### src/rtl/usb_pkg.sv
// Shared definitions for the USB full-speed transmit path: packet request codes,
// transmitter states, PID/SYNC bytes and the CRC16 helper.
package usb_pkg;

  typedef enum logic [2:0] {
    PKT_OUT   = 3'd0,
    PKT_IN    = 3'd1,
    PKT_DATA0 = 3'd2,
    PKT_DATA1 = 3'd3,
    PKT_ACK   = 3'd4,
    PKT_NAK   = 3'd5,
    PKT_STALL = 3'd6,
    PKT_NONE  = 3'd7
  } tx_packet_e;

  typedef enum logic [2:0] {
    ST_IDLE,
    ST_SYNC,
    ST_PID,
    ST_DATA,
    ST_CRC_LO,
    ST_CRC_HI,
    ST_EOP_SE0,
    ST_EOP_J
  } tx_state_e;

  localparam logic [7:0]  SYNC_BYTE  = 8'h80;
  localparam logic [7:0]  PID_DATA0  = 8'hC3;
  localparam logic [7:0]  PID_DATA1  = 8'h4B;
  localparam logic [7:0]  PID_ACK    = 8'hD2;
  localparam logic [7:0]  PID_NAK    = 8'h5A;
  localparam logic [7:0]  PID_STALL  = 8'h1E;
  localparam logic [15:0] CRC16_POLY = 16'h8005;
  localparam logic [15:0] CRC16_INIT = 16'hFFFF;

  function automatic logic [7:0] pid_for(input tx_packet_e pkt);
    logic [7:0] pid;
    case (pkt)
      PKT_DATA0: pid = PID_DATA0;
      PKT_DATA1: pid = PID_DATA1;
      PKT_ACK:   pid = PID_ACK;
      PKT_NAK:   pid = PID_NAK;
      default:   pid = PID_STALL;
    endcase
    return pid;
  endfunction

  // Reflected CRC16 update, consuming the byte LSB-first as it goes on the wire
  function automatic logic [15:0] crc16_byte(input logic [15:0] crc, input logic [7:0] data);
    logic [15:0] poly_ref;
    logic [15:0] c;
    logic        fb;
    for (int i = 0; i < 16; i++) poly_ref[i] = CRC16_POLY[15-i];
    c = crc;
    for (int i = 0; i < 8; i++) begin
      fb = c[0] ^ data[i];
      c  = c >> 1;
      if (fb) c = c ^ poly_ref;
    end
    return c;
  endfunction

endpackage

### src/rtl/usb_data_buffer.sv
// Circular byte FIFO shared by the host, the RX packet path and the transmitter.
// Two write ports (RX path has priority), one read port, flush overrides everything.
module usb_data_buffer
  import usb_pkg::*;
#(
  parameter int DEPTH = 64
) (
  input  logic                   clk,
  input  logic                   n_rst,
  input  logic [7:0]             tx_data,
  input  logic                   store_tx_data,
  input  logic [7:0]             rx_packet_data,
  input  logic                   store_rx_packet_data,
  input  logic                   pop,
  input  logic                   flush,
  output logic [7:0]             head,
  output logic [$clog2(DEPTH):0] occupancy
);

  localparam int AW = $clog2(DEPTH);
  localparam logic [AW-1:0] PTR_ONE = AW'(1);
  localparam logic [AW:0]   CNT_ONE = (AW + 1)'(1);
  localparam logic [AW:0]   CNT_MAX = (AW + 1)'(DEPTH);

  logic [7:0]    mem [DEPTH];
  logic [AW-1:0] wr_ptr;
  logic [AW-1:0] rd_ptr;
  logic [7:0]    wr_byte;
  logic          do_push;
  logic          do_pop;

  assign wr_byte = store_rx_packet_data ? rx_packet_data : tx_data;
  assign do_push = (store_rx_packet_data || store_tx_data) && (occupancy != CNT_MAX) && !flush;
  assign do_pop  = pop && (occupancy != '0) && !flush;
  assign head    = mem[rd_ptr];

  always_ff @(posedge clk) begin
    if (do_push) mem[wr_ptr] <= wr_byte;
  end

  always_ff @(posedge clk) begin
    if (n_rst || flush) begin
      wr_ptr    <= '0;
      rd_ptr    <= '0;
      occupancy <= '0;
    end else begin
      if (do_push) wr_ptr <= wr_ptr + PTR_ONE;
      if (do_pop)  rd_ptr <= rd_ptr + PTR_ONE;
      case ({do_push, do_pop})
        2'b10:   occupancy <= occupancy + CNT_ONE;
        2'b01:   occupancy <= occupancy - CNT_ONE;
        default: occupancy <= occupancy;
      endcase
    end
  end

endmodule

### src/rtl/usb_tx_db.sv
// USB full-speed transmitter with shared data buffer: serialises SYNC, PID,
// payload and CRC16 with NRZI and bit stuffing, then drives EOP.
module usb_tx_db
  import usb_pkg::*;
#(
  parameter int CLKS_PER_BIT = 8,
  parameter int BUF_DEPTH    = 64
) (
  input  logic       clk,
  input  logic       n_rst,
  input  logic [7:0] tx_data,
  input  logic       store_tx_data,
  input  logic [7:0] rx_packet_data,
  input  logic       store_rx_packet_data,
  input  logic       get_rx_data,
  input  logic [2:0] tx_packet,
  input  logic       flush,
  input  logic       clear,
  output logic [6:0] buffer_occupancy,
  output logic [7:0] rx_data,
  output logic       dp_out,
  output logic       dm_out,
  output logic       tx_transfer_active,
  output logic       tx_error
);

  localparam int CW = $clog2(CLKS_PER_BIT + 1);
  localparam logic [CW-1:0] TICK_LAST = CW'(CLKS_PER_BIT - 1);
  localparam logic [CW-1:0] CLK_ONE   = CW'(1);

  tx_state_e    state, state_n;
  tx_packet_e   pkt;
  logic [CW-1:0] clk_cnt, clk_cnt_n;
  logic [2:0]   bit_cnt, bit_cnt_n;
  logic [6:0]   byte_cnt, byte_cnt_n;
  logic [7:0]   cur_byte, cur_byte_n;
  logic [7:0]   pid, pid_n;
  logic [2:0]   ones_cnt, ones_cnt_n, ones_next;
  logic         stuffing, stuffing_n;
  logic         line_j, line_j_n;
  logic         se0, se0_n;
  logic [15:0]  crc, crc_n;
  logic         is_data, is_data_n;
  logic [2:0]   prev_pkt;
  logic         tx_error_n;
  logic         accept, tick, cur_bit;
  logic         pop_host, pop_tx;
  logic         do_emit, emit_bit;
  logic [7:0]   head;

  usb_data_buffer #(.DEPTH(BUF_DEPTH)) u_buf (
    .clk                  (clk),
    .n_rst                (n_rst),
    .tx_data              (tx_data),
    .store_tx_data        (store_tx_data),
    .rx_packet_data       (rx_packet_data),
    .store_rx_packet_data (store_rx_packet_data),
    .pop                  (pop_host || pop_tx),
    .flush                (flush || clear),
    .head                 (head),
    .occupancy            (buffer_occupancy)
  );

  assign pkt                = tx_packet_e'(tx_packet);
  assign tx_transfer_active = (state != ST_IDLE);
  assign pop_host           = get_rx_data && (state == ST_IDLE) && (buffer_occupancy != '0);
  assign accept             = (state == ST_IDLE) && (pkt != PKT_NONE) && (prev_pkt == 3'd7);
  assign tick               = (clk_cnt == TICK_LAST);
  assign cur_bit            = stuffing ? 1'b0 : cur_byte[bit_cnt];
  assign dp_out             = se0 ? 1'b0 : line_j;
  assign dm_out             = se0 ? 1'b0 : !line_j;

  always_ff @(posedge clk) begin
    if (n_rst) begin
      state    <= ST_IDLE;
      clk_cnt  <= '0;
      bit_cnt  <= '0;
      byte_cnt <= '0;
      cur_byte <= '0;
      pid      <= '0;
      ones_cnt <= '0;
      stuffing <= 1'b0;
      line_j   <= 1'b1;
      se0      <= 1'b0;
      crc      <= CRC16_INIT;
      is_data  <= 1'b0;
      prev_pkt <= 3'd7;
      tx_error <= 1'b0;
      rx_data  <= '0;
    end else begin
      state    <= state_n;
      clk_cnt  <= clk_cnt_n;
      bit_cnt  <= bit_cnt_n;
      byte_cnt <= byte_cnt_n;
      cur_byte <= cur_byte_n;
      pid      <= pid_n;
      ones_cnt <= ones_cnt_n;
      stuffing <= stuffing_n;
      line_j   <= line_j_n;
      se0      <= se0_n;
      crc      <= crc_n;
      is_data  <= is_data_n;
      prev_pkt <= tx_packet;
      tx_error <= tx_error_n;
      if (pop_host && !flush && !clear) rx_data <= head;
    end
  end

  // Registers describe the bit currently on the line; on each bit-time boundary
  // the next bit (data or stuffed 0) is chosen and NRZI-encoded.
  always_comb begin
    state_n    = state;
    clk_cnt_n  = clk_cnt;
    bit_cnt_n  = bit_cnt;
    byte_cnt_n = byte_cnt;
    cur_byte_n = cur_byte;
    pid_n      = pid;
    ones_cnt_n = ones_cnt;
    stuffing_n = stuffing;
    line_j_n   = line_j;
    se0_n      = se0;
    crc_n      = crc;
    is_data_n  = is_data;
    tx_error_n = 1'b0;
    pop_tx     = 1'b0;
    do_emit    = 1'b0;
    emit_bit   = 1'b1;
    ones_next  = cur_bit ? ones_cnt + 3'd1 : 3'd0;

    if (clear) begin
      state_n    = ST_IDLE;
      clk_cnt_n  = '0;
      bit_cnt_n  = '0;
      ones_cnt_n = '0;
      stuffing_n = 1'b0;
      line_j_n   = 1'b1;
      se0_n      = 1'b0;
    end else begin
      case (state)
        ST_IDLE: begin
          if (accept) begin
            if (pkt == PKT_OUT || pkt == PKT_IN) begin
              tx_error_n = 1'b1;
            end else begin
              state_n    = ST_SYNC;
              clk_cnt_n  = '0;
              bit_cnt_n  = '0;
              ones_cnt_n = '0;
              stuffing_n = 1'b0;
              cur_byte_n = SYNC_BYTE;
              pid_n      = pid_for(pkt);
              crc_n      = CRC16_INIT;
              is_data_n  = (pkt == PKT_DATA0) || (pkt == PKT_DATA1);
              byte_cnt_n = is_data_n ? buffer_occupancy - (pop_host ? 7'd1 : 7'd0) : 7'd0;
              do_emit    = 1'b1;
              emit_bit   = SYNC_BYTE[0];
            end
          end
        end
        ST_EOP_SE0: begin
          if (tick) begin
            if (bit_cnt == 3'd0) begin
              bit_cnt_n = 3'd1;
            end else begin
              bit_cnt_n = '0;
              state_n   = ST_EOP_J;
              se0_n     = 1'b0;
              line_j_n  = 1'b1;
            end
          end
        end
        ST_EOP_J: begin
          if (tick) state_n = ST_IDLE;
        end
        default: begin
          if (tick) begin
            if (!stuffing && ones_next == 3'd6) begin
              stuffing_n = 1'b1;
              ones_cnt_n = '0;
              do_emit    = 1'b1;
              emit_bit   = 1'b0;
            end else begin
              stuffing_n = 1'b0;
              ones_cnt_n = ones_next;
              if (bit_cnt != 3'd7) begin
                bit_cnt_n = bit_cnt + 3'd1;
                do_emit   = 1'b1;
                emit_bit  = cur_byte[bit_cnt_n];
              end else begin
                bit_cnt_n = '0;
                case (state)
                  ST_SYNC: begin
                    state_n    = ST_PID;
                    cur_byte_n = pid;
                  end
                  ST_PID, ST_DATA: begin
                    if (state == ST_PID && !is_data) begin
                      state_n = ST_EOP_SE0;
                    end else if (byte_cnt != 7'd0) begin
                      state_n    = ST_DATA;
                      cur_byte_n = head;
                      pop_tx     = 1'b1;
                      crc_n      = crc16_byte(crc, head);
                      byte_cnt_n = byte_cnt - 7'd1;
                    end else begin
                      state_n    = ST_CRC_LO;
                      cur_byte_n = ~crc[7:0];
                    end
                  end
                  ST_CRC_LO: begin
                    state_n    = ST_CRC_HI;
                    cur_byte_n = ~crc[15:8];
                  end
                  default: state_n = ST_EOP_SE0;
                endcase
                if (state_n == ST_EOP_SE0) begin
                  se0_n = 1'b1;
                end else begin
                  do_emit  = 1'b1;
                  emit_bit = cur_byte_n[0];
                end
              end
            end
          end
        end
      endcase
      if (state != ST_IDLE) clk_cnt_n = tick ? '0 : clk_cnt + CLK_ONE;
    end

    if (do_emit) line_j_n = emit_bit ? line_j : !line_j;
  end

endmodule

### config.mk
export PLATFORM = ihp-sg13g2
export DESIGN_NAME = usb_tx_db
export DESIGN_NICKNAME = d
export VERILOG_FILES = /design/src/rtl/usb_pkg.sv /design/src/rtl/usb_data_buffer.sv /design/src/rtl/usb_tx_db.sv
export SDC_FILE = /design/constraint.sdc
export NUM_CORES = 1
export LEC_CHECK = 0
export ABC_AREA = 1
export BUFFER_PORTS_ARGS = -buffer_cell sg13g2_buf_4
export CAP_MARGIN = 15
export CELL_PAD_IN_SITES_DETAIL_PLACEMENT = 0
export CELL_PAD_IN_SITES_GLOBAL_PLACEMENT = 1
export CORE_ASPECT_RATIO = 0.8
export CORE_UTILIZATION = 45
export CTS_CLUSTER_DIAMETER = 50
export DETAILED_ROUTE_END_ITERATION = 7
export GPL_TIMING_DRIVEN = 0
export PLACE_DENSITY = 0.81
export SYNTH_ARGS = -nofsm -noshare
export SYNTH_HDL_FRONTEND = slang
export SYNTH_SLANG_ARGS = --single-unit
export TNS_END_PERCENT = 20
### constraint.sdc
create_clock -name clk -period 1.9 [get_ports clk]
set_input_delay 0.095 -clock clk [delete_from_list [all_inputs] [get_ports clk]]
set_output_delay 0.095 -clock clk [all_outputs]
set_load 0.1 [all_outputs]
==> results of run 1 <==
-- area by class of cell --
class                           count  area (sq um)
Timing Repair Buffer              608          9220
Multi-Input combinational cell   2620         22800
Clock buffer                      154          6720
Sequential cell                   603         29600
Buffer                            352          5850
Clock inverter                     47           347
Fill cell                        6259         46700
Inverter                          203          1220
Tie cell                          603          4380
-- path summary, 6_finish.rpt --
kind | endpoint | startpoint | slack, ps
setup reg to reg | crc[0]$_SDFFE_PP1P_ | register | -860
setup / recovery | crc[0]$_SDFFE_PP1P_ | register | -860
hold / removal | byte_cnt[0]$_SDFFE_PP0P_ | get_rx_data | 160
hold reg to reg | u_buf.mem[24][2]$_DFFE_PP_ | u_buf.mem[24][2]$_DFFE_PP_ | 280
-- per-layer routing --
layer   up-vias  share of wire [%]
Metal5        -                3.8
Metal4      358                 10
Metal2    15034                 38
Metal3     2258                 48
Metal1    15017                  -
-- what timing repair did --
item | in CTS | in global routing
hold buffers | 4 | 1
setup endpoints to repair | 514 | 444
pin swaps | 115 | 90
gates resized for setup | 719 | 174
hold endpoints to repair | 10 | 4
setup buffers | 269 | 80
-- worst min-delay path, stage by stage --
cell and delay [ps]:
buf_4 60, nand2_2 60, a21o_1 120, a22oi_1 50
a21oi_1 70
-- synth_stat cells, drive strengths merged --
cell and n:
nand2b 165, nor2 116, dfrbpq 603, nand3b 18
buf 366, mux2 7, o21ai 661, and2 9
nand3 328, nor3 39, a21o 4, nand2 1008
xnor2 15, a221oi 9, nor4 1, inv 203
tiehi 1, xor2 6, a21oi 194, nand4 6
nor2b 10, a22oi 24
-- sequential cells by signal, summed over array words and instances, names as in the netlist, 3 cells and up, named ones only --
signal,count
u_buf.rd_ptr,6
ones_cnt,3
crc,16
rx_data,8
clk_cnt,4
u_buf.occupancy,7
state,3
u_buf.mem,512
pid,7
bit_cnt,3
u_buf.wr_ptr,6
prev_pkt,3
byte_cnt,7
cur_byte,8
-- report_power, final --
| part | total [mW] | switching (mW) | internal (mW) |
|---|---|---|---|
| registers | 17.4 | 0.0633 | 17.3 |
| clock network | 16.4 | 5.01 | 11.4 |
| logic | 1.89 | 1.26 | 0.634 |
| total | 35.7 | 6.34 | 29.4 |
-- logic make-up after synthesis --
family	Yosys count
buffers and inverters	569
xor gates and xnor gates	21
and+or+nand+nor	1700
AOI/OAI and AO/OA	892
DFF	603
other	1
muxes	7
==> flow_summary_export.csv, run 1 <==
group,metric,value,unit
critical_path,worstSetupPathType,"reg -> reg",
critical_path,path_common_cell,"buf_16",
yosys,ys_warn_count,1,
min_path,worstHoldPathCells,5,
timing,min_period_over_period,145,%
timing,maxSlewViolCount,0,
drt,wl_metal3,101,mm
yosys,postSynthAreaPerCell,15.2,sq um
drt,wl_metal2,79.6,mm
flow_run,max_cap_viol_count,0,
global_routing,antenna_found_initial,0,
drt,vias,32667,
yosys,yosys-mux-area-fraction,0.221,%
critical_path,path_max_fanout,8,
timing,worst_slew_pin_slew,612,ps
timing,clock-skew-final,16.3,ps
die,coreArea,127000,sq um
yosys,syn_area,57500,sq um
critical_path,slowest_delay,310,ps
clock_tree,cts-root-buf,"buf_16",
final_layout,drive_above_1_share,18.6,%
drt,drt_wl_total,211,mm
global_routing,grt_remaining_overflow,0,
critical_path,end_kind,"register",
final_layout,fin_cells,5190,
clock_tree,h-tree-depth,4,
clock_tree,cts_num_sinks,603,
drt,drtAntennaViolNets,0,
placement,hpwl,152,mm
min_path,hold_class,"in -> reg",
critical_path,start_kind,"register",
drt,first_pass_iters,5,
die,start_util,45.3,%
clock_tree,cts_tree,"done",
timing,drv_fanout,1,
global_routing,grt_pass1_vias,30833,
timing,hold_viol,0,
power,power_density,446,nW/um^2
final_layout,diodes,0,
clock_tree,clk_latency,360,ps
yosys,synth-simple-area-share,23.8,%
yosys,ys_seq_area_share,51.4,%
die,die_area,154000,sq um
timing,rsz0062_at_grt,"true",
die,ios,45,
yosys,synth-xor-area-share,0.530,%
final_layout,fin_area,80100,sq um
critical_path,cp_top_family,"buffers and inverters",
final_layout,mostFrequentLayoutCells,"905 x nand2_1, 661 x o21ai_1, 603 x tiehi, 591 x dfrbpq_1, 381 x buf_1",
global_routing,grt_max_degree,17,
timing,setup_slack,-857,ps
final_layout,syn2layout_area_growth,39.3,%
critical_path,critical_path_depth,24,
power,power,35.7,mW
placement,dp_slack,-2890,ps
yosys,synth_top_area_share,51.4,%
timing,setup_tns,-14920,ps
timing,whs,161,ps
global_routing,grt_use_metal2,33.3,%
global_routing,grt_usage,17.1,%
placement,portBuffers,42,
power,peakVddDrop,22.4,mV
timing,fin_crit,2760,ps
run_status,status,"complete, but fails checks",
drt,drt_iter0_markers,3087,
final_layout,layout_commonest_cell,"nand2_1",
run_status,violations,"max-fanout violations, negative setup slack",
die,die_h,355,um
yosys,ys_types,34,
clock_tree,path_clk_slew,30,ps
timing,slew_headroom,75.6,%
global_routing,grtUsagemetal4,2.31,%
global_routing,grt_first_pass_wirelength,280,mm
yosys,synth_comb_area_leader,"simple AND/OR/NAND/NOR gates",
drt,metal4_length,21.8,mm
clock_tree,clockBufferDepth,3,
critical_path,required,2140,ps
yosys,synth_top_area_cell,"dfrbpq_1",
final_layout,final_util,63.2,%
timing,fmax,363,MHz
drt,drc_errors,0,
drt,vias_per_cell,6.29,
die,tapCellCount,0,
drt,wl_per_cell,40.6,um
clock_tree,cts_made_buffers,119,
critical_path,slowest_stage,"a221oi_1",
critical_path,path_cells,"buf_16, buf_16, buf_16, buf_16, buf_16, buf_16, buf_16, buf_8, buf_2, buf_4, nand2b_1, a22oi_1, a21oi_1, a221oi_1, nor2_2, nand2_2, nand2_2, xnor2_1, nand3_1, nand2_2, nand2b_2, nand3_1, nand2_1, nand2_1",
placement,gp_congestion,0.543,
yosys,ys_top_cells_by_area,"dfrbpq_1 51%, nand2_1 12%, o21ai_1 10%",
critical_path,cp.buffers_inverters,10,
global_routing,top_usage_layer,"Metal2",
yosys,postSynthCellCount,3793,
final_layout,fin_nets,5136,
power,p_leak,3600,nW
critical_path,reg2reg_depth,24,
global_routing,use_metal3,31.0,%
die,rows,84,
critical_path,cp.arrival,2990,ps
timing,setup_viol,41,
die,die_x,435,um
placement,dpl_cell_area,64300,sq um
yosys,synth_compound_area_share,14.3,%
yosys,yosys_register_bits,603,
placement,dp_cells,4689,
No activity file was read; power rests on OpenSTA's default activity.
==> run 2, diff against run 1 <==
--- a/config.mk
+++ b/config.mk
@@ -6,16 +6,16 @@
 export NUM_CORES = 1
 export LEC_CHECK = 0
 export ABC_AREA = 1
-export BUFFER_PORTS_ARGS = -buffer_cell sg13g2_buf_4
 export CAP_MARGIN = 15
 export CELL_PAD_IN_SITES_DETAIL_PLACEMENT = 0
 export CELL_PAD_IN_SITES_GLOBAL_PLACEMENT = 1
 export CORE_ASPECT_RATIO = 0.8
-export CORE_UTILIZATION = 45
+export CORE_UTILIZATION = 46
 export CTS_CLUSTER_DIAMETER = 50
 export DETAILED_ROUTE_END_ITERATION = 7
+export DONT_BUFFER_PORTS = 1
 export GPL_TIMING_DRIVEN = 0
-export PLACE_DENSITY = 0.81
+export PLACE_DENSITY = 0.82
 export SYNTH_ARGS = -nofsm -noshare
 export SYNTH_HDL_FRONTEND = slang
 export SYNTH_SLANG_ARGS = --single-unit
==> run 2 against run 1 <==
The flow still finishes with violations (max-fanout violations, negative setup slack). Clock skew decreased by 3.1 ps. Routed wire length down 4.8%. Count of clock-buffer cells in the layout is 2 lower. Register-to-register slack worse by 30 ps. Sequential cell count unchanged. Critical path depth decreased by 2. Critical path type unchanged. Critical endpoint is now crc[13]$_SDFFE_PP1P_. Largest power group unchanged.
==> flow_summary_export.csv, run 2 (synthesis gave the netlist of run 1 again) <==
group,metric,value,unit
die,die_x,430,um
placement,gp_congestion,0.545,
timing,clock-skew-final,13.2,ps
timing,setup_slack,-891,ps
final_layout,diodes,0,
die,tapCellCount,0,
die,coreArea,124000,sq um
timing,maxSlewViolCount,0,
drt,wl_per_cell,39.2,um
timing,fin_crit,2790,ps
final_layout,top_register,"u_buf.mem",
critical_path,path_cells,"buf_16, buf_16, buf_16, buf_16, buf_16, buf_16, buf_16, buf_4, buf_16, mux2_1, a22oi_1, nand2_1, nand3_1, nand3_1, nand3_1, nand2_2, xnor2_1, inv_2, buf_1, o21ai_1, a21oi_1, o21ai_1",
global_routing,grt_usage,16.5,%
final_layout,fin_area,81300,sq um
clock_tree,cts_made_buffers,120,
critical_path,reg2reg_depth,22,
final_layout,drive_above_1_share,19.1,%
drt,drc_errors,0,
critical_path,worstSetupPathType,"reg -> reg",
placement,portBuffers,0,
final_layout,layout_commonest_cell,"nand2_1",
critical_path,required,2120,ps
drt,drt_iter0_markers,2995,
placement,dpl_cell_area,63700,sq um
die,ios,45,
clock_tree,cts_num_sinks,603,
clock_tree,clockBufferDepth,3,
global_routing,grt_pass1_vias,29545,
final_layout,largest_reg_flops,512,
global_routing,grt_first_pass_wirelength,264,mm
drt,vias,31914,
critical_path,slowest_stage,"dfrbpq_2",
final_layout,syn2layout_area_growth,41.4,%
timing,setup_viol,316,
timing,hold_viol,0,
critical_path,end_kind,"register",
power,peakVddDrop,32.3,mV
timing,rsz0062_at_grt,"true",
critical_path,slowest_delay,280,ps
clock_tree,cts-root-buf,"buf_16",
critical_path,path_common_cell,"buf_16",
global_routing,grt_max_degree,17,
timing,drv_fanout,1,
placement,dp_slack,-3270,ps
placement,hpwl,148,mm
flow_run,max_cap_viol_count,0,
min_path,worstHoldPathCells,4,
drt,first_pass_iters,7,
critical_path,cp.arrival,3020,ps
power,p_leak,3370,nW
clock_tree,h-tree-depth,4,
drt,vias_per_cell,6.23,
run_status,violations,"max-fanout violations, negative setup slack",
timing,min_period_over_period,147,%
timing,slew_headroom,66.0,%
global_routing,grt_remaining_overflow,0,
global_routing,antenna_found_initial,0,
timing,worst_slew_pin_slew,851,ps
power,power_density,435,nW/um^2
timing,fmax,358,MHz
drt,drt_wl_total,201,mm
clock_tree,clk_latency,370,ps
final_layout,fin_nets,5068,
final_layout,reg_top3,"u_buf.mem (512), crc (16)",
die,start_util,46.4,%
min_path,hold_class,"in -> reg",
critical_path,start_kind,"register",
run_status,status,"complete, but fails checks",
critical_path,path_max_fanout,8,
die,die_area,151000,sq um
die,die_h,351,um
clock_tree,path_clk_slew,20,ps
drt,drtAntennaViolNets,0,
clock_tree,cts_tree,"done",
final_layout,mostFrequentLayoutCells,"828 x nand2_1, 661 x o21ai_1, 603 x tiehi, 590 x dfrbpq_1, 374 x buf_1",
die,rows,83,
-- run 2: changes by cell type in the layout (fill, tap and decap cells not counted), moves of 2 or more --
| cell | previous run | this run |
|---|---|---|
| inv_4 | 22 | 26 |
| nor3_2 | 11 | 9 |
| a21oi_1 | 172 | 175 |
| buf_1 | 381 | 374 |
| buf_8 | 160 | 231 |
| nor3_1 | 28 | 30 |
| buf_4 | 128 | 60 |
| nand2_2 | 103 | 180 |
| a21oi_2 | 22 | 19 |
| inv_8 | 2 | 0 |
| nand2_1 | 905 | 828 |
| buf_16 | 257 | 283 |
| buf_2 | 183 | 91 |
-- run 2: critical path: cells and delay by family, from the launching register on --
kind	cells	cell delay, ps
XOR/XNOR	1	170
AND/OR/NAND/NOR	5	630
buffers and inverters	11	940
AO/OA/AOI/OAI	4	450
multiplexers	1	170
flip-flops	1	280
-- run 2: path summary, 6_finish.rpt --
path	startpoint	endpoint	slack, ps
max	register	crc[13]$_SDFFE_PP1P_	-890
min	flush	u_buf.occupancy[6]$_SDFFE_PP0P_	80
max reg2reg	register	crc[13]$_SDFFE_PP1P_	-890
min reg2reg	u_buf.rd_ptr[5]$_SDFFE_PP0P_	u_buf.rd_ptr[5]$_SDFFE_PP0P_	280
-- run 2: what timing repair did --
item,CTS,global route
pin swaps,80,120
endpoints found under the setup margin,573,549
gates resized for setup,550,600
hold buffers,4,0
hold endpoints to repair,12,0
setup buffers,79,218
-- run 2: power by group --
| group | switching, mW | internal, mW |
|---|---|---|
| Sequential | 0.0748 | 17.3 |
| Clock | 5.03 | 11.2 |
| Combinational | 1.19 | 0.554 |
-- run 2: cell type report --
class | instances | area [sq um]
Fill cell | 5963 | 42500
Sequential cell | 603 | 29600
Multi-Input combinational cell | 2620 | 23000
Timing Repair Buffer | 535 | 8920
Buffer | 356 | 7250
Clock buffer | 152 | 6590
Tie cell | 603 | 4380
Inverter | 203 | 1210
Clock inverter | 47 | 350
-- run 2: metrics by stage --
step	cells	hold slack (ps)	TNS (ps)	total power, mW	utilization (%)
after floorplan	4395	199	0	18.4	-
after global placement	4395	212	-129750	18.8	50.0
after detailed placement	4647	211	-229370	18.9	51.5
after CTS	4922	14.8	-77820	35.0	60.6
after global routing	5119	26.5	-91660	35.9	65.7
final	5119	82.9	-37520	35.4	65.7
-- run 2: layer usage --
layer / routed length, um / track usage, % / vias to the layer above
Metal3: 96500 / 30.3 / 1975
Metal5: 6490 / 1.32 / -
Metal4: 18100 / 1.61 / 287
Metal2: 79500 / 32.7 / 14757
Metal1: - / - / 14895
